## src/rtl/parity_stream_decoder.sv

```systemverilog
// Parity-checking word decoder with valid/ready on both sides and a 2-entry output buffer.
// Counts accepted words that fail the parity check in a saturating counter.
module parity_stream_decoder #(
  parameter int unsigned DATA_WIDTH = 8,
  parameter bit          PARITY_ODD = 1'b0,
  parameter bit          DROP_ERR   = 1'b0,
  parameter int unsigned CNT_WIDTH  = 16
) (
  input  logic                  clk,
  input  logic                  arst_n,
  input  logic [DATA_WIDTH:0]   in_data,
  input  logic                  in_valid,
  output logic                  in_ready,
  output logic [DATA_WIDTH-1:0] out_byte,
  output logic                  out_err,
  output logic                  out_valid,
  input  logic                  out_ready,
  input  logic                  cnt_clr,
  output logic [CNT_WIDTH-1:0]  err_cnt
);

  typedef enum logic [1:0] {StEmpty, StOne, StFull} state_e;

  // Each entry is {err, data}; slot0 always holds the oldest word.
  state_e                state_q, state_d;
  logic [DATA_WIDTH:0]   slot0_q, slot0_d;
  logic [DATA_WIDTH:0]   slot1_q, slot1_d;
  logic [CNT_WIDTH-1:0]  cnt_q, cnt_d;

  logic                  word_err;
  logic                  accept;
  logic                  push;
  logic                  pop;
  logic [DATA_WIDTH:0]   new_entry;

  assign word_err  = (^in_data) ^ PARITY_ODD;
  assign accept    = in_valid && in_ready;
  assign push      = accept && !(DROP_ERR && word_err);
  assign pop       = out_valid && out_ready;
  // With dropping enabled only clean words are stored, so the stored flag is always 0.
  assign new_entry = {word_err && !DROP_ERR, in_data[DATA_WIDTH-1:0]};

  // Ready comes from registered state only; held low while reset is asserted.
  assign in_ready  = arst_n && (state_q != StFull);
  assign out_valid = (state_q != StEmpty);
  assign out_byte  = slot0_q[DATA_WIDTH-1:0];
  assign out_err   = slot0_q[DATA_WIDTH];
  assign err_cnt   = cnt_q;

  always_comb begin
    state_d = state_q;
    slot0_d = slot0_q;
    slot1_d = slot1_q;
    unique case (state_q)
      StEmpty: begin
        if (push) begin
          slot0_d = new_entry;
          state_d = StOne;
        end
      end
      StOne: begin
        if (push && !pop) begin
          slot1_d = new_entry;
          state_d = StFull;
        end else if (!push && pop) begin
          state_d = StEmpty;
        end else if (push && pop) begin
          slot0_d = new_entry;
        end
      end
      StFull: begin
        if (pop) begin
          slot0_d = slot1_q;
          state_d = StOne;
        end
      end
      default: state_d = StEmpty;
    endcase
  end

  always_comb begin
    cnt_d = cnt_q;
    if (cnt_clr) begin
      cnt_d = '0;
    end else if (accept && word_err && (cnt_q != {CNT_WIDTH{1'b1}})) begin
      cnt_d = cnt_q + CNT_WIDTH'(1);
    end
  end

  always_ff @(posedge clk or negedge arst_n) begin
    if (!arst_n) begin
      state_q <= StEmpty;
      slot0_q <= '0;
      slot1_q <= '0;
      cnt_q   <= '0;
    end else begin
      state_q <= state_d;
      slot0_q <= slot0_d;
      slot1_q <= slot1_d;
      cnt_q   <= cnt_d;
    end
  end

endmodule

```

## config.mk

```make
export PLATFORM = asap7
export DESIGN_NAME = parity_stream_decoder
export DESIGN_NICKNAME = d
export VERILOG_FILES = /design/src/rtl/parity_stream_decoder.sv
export SDC_FILE = /design/constraint.sdc
export NUM_CORES = 1
export LEC_CHECK = 0
export ABC_AREA = 1
export BUFFER_PORTS_ARGS = -buffer_cell BUFx2_ASAP7_75t_R
export CORE_MARGIN = 1
export CORE_UTILIZATION = 60
export CORNER = TC
export DETAILED_ROUTE_END_ITERATION = 16
export PLACE_DENSITY = 0.84
export SLEW_MARGIN = 10
export SYNTH_ARGS = -nofsm -noshare
export SYNTH_HDL_FRONTEND = slang
export SYNTH_SLANG_ARGS = --single-unit
```

## constraint.sdc

```tcl
# times in ps, capacitances in fF
create_clock -name clk -period 880 [get_ports clk]
set_input_delay 88 -clock clk [delete_from_list [all_inputs] [get_ports clk]]
set_output_delay 88 -clock clk [all_outputs]
set_load 2 [all_outputs]
```

==> Yosys cells after proc, flatten, opt, wreduce, memory -nomap -nowiden <==
Index checks and enable logic that the tools add are counted.
{ "totals": {"register_bits": 36, "latchBits": 0, "ramBits": 0, "rom_bits": 0, "input_bits": 14, "output_inout_bits": 27, "elab_cells": 46, "memories": 0} }
{ "op_classes": {"addsub": 1, "n_mul": 0, "div": 0, "magnitude_cmp": 0, "n_eq_ne": 10, "n_shift": 0, "muxes": 13, "bitwise_logic": 0, "n_reduce_logical": 18} }
{ "op_table": {"columns": ["op", "n"], "rows": [
  ["9-bit 2-to-1 mux", 5],
  ["16-bit 2-to-1 mux", 2],
  ["9-bit one-hot mux with 3 select lines", 1],
  ["16-bit by 1-bit adder with 16-bit output, second input constant", 1],
  ["16-bit != test, second input constant", 1],
  ["2-bit != test, second input constant", 6],
  ["9-bit parity", 1],
  ["1-bit logical AND", 8],
  ["2-bit 2-to-1 mux", 4],
  ["2-bit one-hot mux with 3 select lines", 1],
  ["6-bit AND reduction", 1],
  ["2-bit nonzero test", 2],
  ["3-bit != test, second input constant", 1],
  ["3-bit AND reduction", 1],
  ["3-bit nonzero test", 1],
  ["2-bit by 1-bit == test with 1-bit output, second input constant", 1],
  ["2-bit == test, second input constant", 1],
  ["1-bit logical NOT", 2],
  ["2-bit logical NOT", 1],
  ["2-bit AND reduction", 1]
]} }

==> Longest topological paths before layout <==
Gate-level depths: netlist (run 1).
{ "depth": {"word_depth": 8, "mapped_depth": 10, "mapped_depth_nobuf": 9} }

==> Least setup slack after synthesis (run 1) <==
OpenSTA, ideal clock, no wires.
{ "synth_path": {"path_type": "input port to flip-flop", "start": "input in_data[5]", "end": "register cnt_q[10], in the netlist err_cnt[10]", "setup_time_ps": 28.5, "t_arrival_ps": 289.1, "required_time_ps": 851.5, "setup_slack_ps": 562.4, "cell_stages": 10, "cell_sequence": "BUFx6f -> XOR2x1 -> NOR2x1 -> OAI21x1 -> AOI21x1 -> INVx2 -> AOI21x1 -> BUFx6f -> NAND2x1 -> AOI21x1"} }
{ "synth_between": {"elab_chain_len": 4} }
{ "synth_lines": {"columns": ["element", "line_no", "rtl"], "rows": [
  ["from (decl)", "11", "input logic [DATA_WIDTH:0] in_data,"],
  ["9-bit parity", "36", "assign word_err = (^in_data) ^ PARITY_ODD;"],
  ["1-bit logical AND (2 in series)", "85", "end else if (accept && word_err && (cnt_q != {CNT_WIDTH{1'b1}})) begin"],
  ["2-bit nonzero test (no line)", null, null],
  ["to (signal assigned)", "100", "cnt_q <= cnt_d;"],
  ["to (decl)", "28", "logic [CNT_WIDTH-1:0] cnt_q, cnt_d;"]
]} }
No other way between the ends.
A chain may end at the register's enable or synchronous reset.

==> Worst setup path after layout (run 1) <==
{ "layout_path": {"start": "register state_q[1]", "end": "register cnt_q[9], in the netlist err_cnt[9]"} }
{ "layout_between": {"elab_chain_len": 6} }
{ "layout_lines": {"columns": ["element", "line_no", "rtl"], "rows": [
  ["from (decl)", "25", "state_e state_q, state_d;"],
  ["from (signal assigned)", "92", "state_q <= StEmpty;"],
  ["from (signal assigned)", "97", "state_q <= state_d;"],
  ["2-bit != test", "44", "assign in_ready = arst_n && (state_q != StFull);"],
  ["1-bit logical AND", "44", null],
  ["1-bit logical AND", "37", "assign accept = in_valid && in_ready;"],
  ["1-bit logical AND (2 in series)", "85", null],
  ["2-bit nonzero test (no line)", null, null]
]} }
No other way between the ends.

==> results of run 1 <==
## metrics by stage
stage               hold slack [ps]  power [mW]  utilization  worst slack [ps]  area [sq um]
global route                  47.23      0.1485       0.7213             455.3         42.11
floorplan                     54.82      0.1054            -             562.4         38.00
global placement              56.44      0.1152       0.7088             481.7         41.38
finish                        51.47      0.1436       0.7213             472.7         42.11
CTS                           49.95      0.1444       0.7213             473.5         42.11
detailed placement            56.73      0.1161       0.7088             473.9         41.38
## final cells by class
cell class / instances / share of cell area
Multi-Input combinational cell: 194 / 0.4716
Clock buffer: 6 / 0.01350
Clock inverter: 2 / 0.003809
Timing Repair Buffer: 40 / 0.06925
Sequential cell: 36 / 0.3241
Tap cell: 56 / 0.03878
Inverter: 39 / 0.04155
Tie cell: 36 / 0.03740
## state kept, by name, indices dropped and copies added, names as in the netlist
register,flops
err_cnt,16
slot0_q,9
slot1_q,9
state_q,2
## cell families after synthesis
family	after synthesis
compound gates	67
buf+inv	51
other cells	1
xor+xnor	14
simple gates	113
flops	36
## path summary, 6_finish.rpt
check                            start           to  slack, ps  depth (start not counted)
setup / recovery            state_q[1]   err_cnt[9]        473                          7
hold / removal              in_data[0]   slot1_q[0]         51                          2
setup reg to reg            state_q[1]   err_cnt[9]        473                          7
hold reg to reg            err_cnt[13]  err_cnt[13]         54                          1
max in group asynchronous       arst_n   err_cnt[5]        781                          1
min in group asynchronous       arst_n   slot1_q[4]         57                          1
## worst max-delay path: stages, from the launching register on
cell and delay (ps):
DFFASRHQNx1 78, INVx1 16, NAND2x1 77, AND3x1 60, OAI21x1 20, AOI21x1 81
AOI21x1 33, NOR2x2 14
## report_power, final
group	internal [mW]	switching (mW)
Combinational	0.0254	0.0278
Sequential	0.0535	0.00774
Clock	0.0116	0.0175
## cells in the final DEF, fill, tap and decap left out, types with 3 or more instances in the layout
| master | count |
|---|---|
| NAND2x1 | 37 |
| NOR2x1 | 39 |
| TIEHIx1 | 36 |
| AOI21x1 | 14 |
| INVx2 | 3 |
| BUFx2 | 45 |
| AND3x1 | 5 |
| XOR2x2 | 10 |
| NAND3x1 | 7 |
| AND2x2 | 19 |
| OA21x2 | 7 |
| DFFASRHQNx1 | 36 |
| OAI21x1 | 16 |
| INVx1 | 36 |
| AO21x1 | 30 |
## routing by layer
metal | routed length, um | share of wire | global-route usage | vias to the layer above
M6 | 0 | 0 | 0 | 0
M5 | 24 | 0.040 | 0.02576 | 0
M1 | - | - | - | 979
M7 | 0 | 0 | 0 | -
M4 | 47 | 0.078 | 0.02388 | 30
M3 | 306 | 0.51 | 0.1671 | 110
M2 | 224 | 0.37 | 0.1827 | 1303
==> results.toml, run 1 <==
[cts]
cts_setup_buffers = 0
cts_tree = "built"
cts_buffers = 5
clock_path_buffers = 2
cts.sinks = 36
clockRootBuffer = "BUFx2"
clk_pin_slew_ps = 38
htree_levels = 2
insertion_delay_ps = 54
hold_buffers = 0
cts_resized = 0

[cells_and_area]
nFillCells = 360
fin_nets = 366
drive_above_1_share = 0.2578
final_cells = 409
multiInputGateArea_sq_um = 19.86
diodes = 0
synthToLayoutAreaGrowth_pct = 15.47
area.sequential_sq_um = 13.65

[power]
vdd_ir_drop_max_v = 0.001014
p_leak_nw = 28.76
powerDensity_nw_per_um2 = 3410

[worst_hold_path]
min_path_type = "input pin to register"

[synthesis]
ys_top_cells_by_count = "39 x NOR2x1, 37 x NAND2x1, 36 x DFFASRHQNx1, 36 x INVx1, 30 x AO21x1"
synth_compound_area_frac = 0.1875
yosysUniqueCellTypes = 23
ys_async_sr_fraction = 1.000
syn-cell-area_sq_um = 36.47
yosysWarnings = 1
synthTopCellsByArea = "DFFASRHQNx1 37%, NOR2x1 9.4%, NAND2x1 8.9%, AO21x1 7.2%, OAI21x1 5.1%"
synth_ff_type = "DFFASRHQNx1"
syn-mean-instance-area_sq_um = 0.1293
synth.top_cell.area_share = 0.3743
synth-xor-area-share = 0.06277
yosysSeqAreaShare = 0.3743
synth_area_leader_cell = "DFFASRHQNx1"
ys_ff_latch = 36
synthCells = 282
yosys.area_share.simple = 0.2943
yosys.area_share.adder = 0
synth_comb_area_leader = "simple AND/OR/NAND/NOR gates"
yosysMostFrequentCell = "NOR2x1"

[floorplanning]
ios = 41
die_area_sq_um = 95.94
dieWidth_um = 9.795
placementRows = 28
start_util = 0.6246
core_sq_um = 58.38
fp.dieH_um = 9.795

[sta]
worst_slew_pin_slew_ps = 182.7
fin_skew_ps = 5.330
maxSlewHeadroom = 0.4292
fmax_mhz = 2455
fin_crit_ps = 407.3
maxSlewViolCount = 0
rsz0062_at_grt = "no"
setup_viol = 0
hold_violations = 0
post-route-period-util = 0.4629
tns_ps = 0

[critical_path]
cp_max_fo = 20
worstSetupPathType = "register to register"
start_kind = "register"
crit_path_end_kind = "register"
crit_required_ps = 915
critPathArrivalTime_ps = 443

[outcome]
status = "finished clean"

[global_routing]
grt_pass1_vias = 2352
grt_pass1_wl_um = 1029
grt_max_degree = 39
grt_overflow_total = 0
grt_use_total = 0.08195

[detailed_routing]
routed_wl_um = 602
drc = 0
drt_iter0_markers = 28
first_pass_iters = 4
ant_nets = 0
wl_per_cell_um = 1.472
vias_per_cell = 5.922
vias = 2422

[place]
place.gp.congestion = 0.5433
dpl.hpwl_um = 458.2
placed_cells = 401
portBuffers = 40

[run]
maxCapViolCount = 0
Note: power is estimated with default switching activity, not from simulation.
==> run 2: changes to the inputs <==
- CORE_UTILIZATION: 60 -> 52
- PLACE_DENSITY: 0.84 -> 0.78
- clock period: 880 -> 340 ps (I/O delays scaled with it)
==> run 2 against run 1 <==
  * Wire length grew 6.0%
  * Fmax rose by 28%
  * Design area increased by 4.2%
  * Via count up 3.4%
  * Die area grew 12%
  * Critical path depth is the same
  * Largest cell class unchanged
  * Largest power group unchanged
  * Sequential share of layout area down 1.3 points
  * Count of clock-buffer cells in the layout rose by 1
==> results.toml, run 2 (synthesized netlist as in run 1, its figures left out) <==
[outcome]
status = "finished clean"

[detailed_routing]
wl_per_cell_um = 1.473
top_layer = "M5"
wl_m3_um = 317
vias = 2505
routed_wl_um = 638
drc = 0
vias_per_cell = 5.785
routedLengthm2_um = 240
drt_iter0_markers = 64
ant_nets = 0
first_pass_iters = 3
wl_m4_um = 51

[cells_and_area]
synthToLayoutAreaGrowth_pct = 20.27
area.sequential_sq_um = 13.65
largest_reg_flops = 16
fin_nets = 386
drive_above_1_share = 0.2976
diodes = 0
nFillCells = 374
multiInputGateArea_sq_um = 19.86
layout_common_cells = "52 x BUFx2, 39 x NOR2x1, 37 x NAND2x1"
final_common_cell = "BUFx2"

[sta]
hold_violations = 0
worst_slew_pin_slew_ps = 110.8
tns_ps = 0
setup_viol = 0
fin_skew_ps = 5.086
maxSlewViolCount = 0
fin_crit_ps = 317.2
setup_slack_ps = 22.80
fmax_mhz = 3153
rsz0062_at_grt = "no"
maxSlewHeadroom = 0.6538
post-route-period-util = 0.9330

[run]
maxCapViolCount = 0

[critical_path]
slowest_delay_ps = 78
rr_worst_depth = 7
startpoint = "state_q[1]"
cp_slowest_cell = "DFFASRHQNx1"
crit_path_end_kind = "register"
reg2reg_to = "slot0_q[2]"
worstSetupPathType = "register to register"
cp_max_fo = 11
crit_chain = "INVx1, NAND2x1, AND3x1, NAND2x1, AO21x1, INVx1, AO21x1"
critPathArrivalTime_ps = 353
start_kind = "register"
reg2reg_from = "state_q[1]"
critPathTopFamily = "flip-flops"
crit_required_ps = 376
path_buf_inv = 2
r2r_slack_ps = 23

[global_routing]
grt_pass1_wl_um = 1075
grt_pass1_vias = 2370
grt_use_total = 0.07592
grt_max_degree = 38
grt_overflow_total = 0

[cts]
clock_path_buffers = 2
clk_pin_slew_ps = 35
cts_buffers = 5
htree_levels = 2
cts_tree = "built"
clockRootBuffer = "BUFx2"
cts.sinks = 36
insertion_delay_ps = 53

[place]
portBuffers = 40
dpl.hpwl_um = 474.4
dp_slack_ps = 13.47
place.gp.congestion = 0.5585

[worst_hold_path]
min_path_type = "input pin to register"
hold_start = "out_ready"
holdPathEnd = "state_q[1]"
hold_depth = 3

[power]
p_leak_nw = 31.26
powerDensity_nw_per_um2 = 8558
p_sw_frac = 0.3636
p_int_uw = 238.8
clkPwrFrac = 0.192
vdd_ir_drop_max_v = 0.002841
combPwrFrac = 0.387
sequentialPowerShare = 0.421
switchingPower_uw = 136.5

[floorplanning]
placementRows = 30
dieWidth_um = 10.37
core_sq_um = 67.36
ios = 41
die_area_sq_um = 107.6
start_util = 0.5413
fp.dieH_um = 10.37
==> run 2: changes by cell type in the layout (fill, tap and decap cells not counted), sizes merged <==
| cell | change |
|---|---|
| INV | -1 |
| BUF | +21 |
==> run 2: how the worst max path moves through the flow <==
stage,cells past startpoint,end
after floorplan,8,err_cnt[10]
after global placement,8,err_cnt[13]
after global routing,7,slot0_q[4]
final,7,slot0_q[2]
after detailed placement,8,err_cnt[12]
after CTS,8,err_cnt[12]
==> run 2: repair_timing <==
action | in CTS | in global routing
setup buffers | 0 | 9
endpoints found under the hold margin | 5 | 1
hold buffers | 5 | 1
setup endpoints to repair | 0 | 3
resized for setup | 0 | 0
==> run 2: layer usage <==
metal	GRT usage	vias to the layer above
M7	0	-
M6	0	0
M5	0.03133	0
M4	0.02306	32
M3	0.1447	130
M2	0.1735	1324
M1	-	1019
==> run 2: area by class of cell <==
cell class / instances / share of cell area
flip-flops and latches: 36 / 0.3112
inverters: 39 / 0.03989
clock buffers: 7 / 0.01396
multi-input cells: 194 / 0.4528
clock inverters: 1 / 0.001995
tie cells: 36 / 0.03590
repair buffers: 60 / 0.1044
well taps: 60 / 0.03989
==> run 2: per-stage QoR <==
stage | power (mW) | instance area, sq um | utilization | hold slack, ps | std cells
after floorplan | 0.2727 | 38.00 | - | 12.84 | 317
after global placement | 0.3000 | 41.93 | 0.6225 | 57.26 | 410
after detailed placement | 0.3014 | 41.93 | 0.6225 | 58.41 | 410
after CTS | 0.3731 | 43.00 | 0.6383 | 0.01072 | 423
after global routing | 0.3889 | 43.86 | 0.6511 | 7.364 | 433
final | 0.3753 | 43.86 | 0.6511 | 9.402 | 433
==> run 2: worst register-to-register path, stage by stage (launching register included) <==
cell,delay (ps)
DFFASRHQNx1,78
INVx1,16
NAND2x1,17
AND3x1,42
NAND2x1,19
AO21x1,51
INVx1,51
AO21x1,27
==> run 2: power groups by stage <==
stage | Combinational (mW) | Clock (mW) | Sequential (mW)
after floorplan | 0.113 | 0 | 0.160
after global placement | 0.139 | 0 | 0.161
after detailed placement | 0.140 | 0 | 0.161
after CTS | 0.142 | 0.0734 | 0.158
after global routing | 0.153 | 0.0764 | 0.160
final | 0.145 | 0.0721 | 0.158
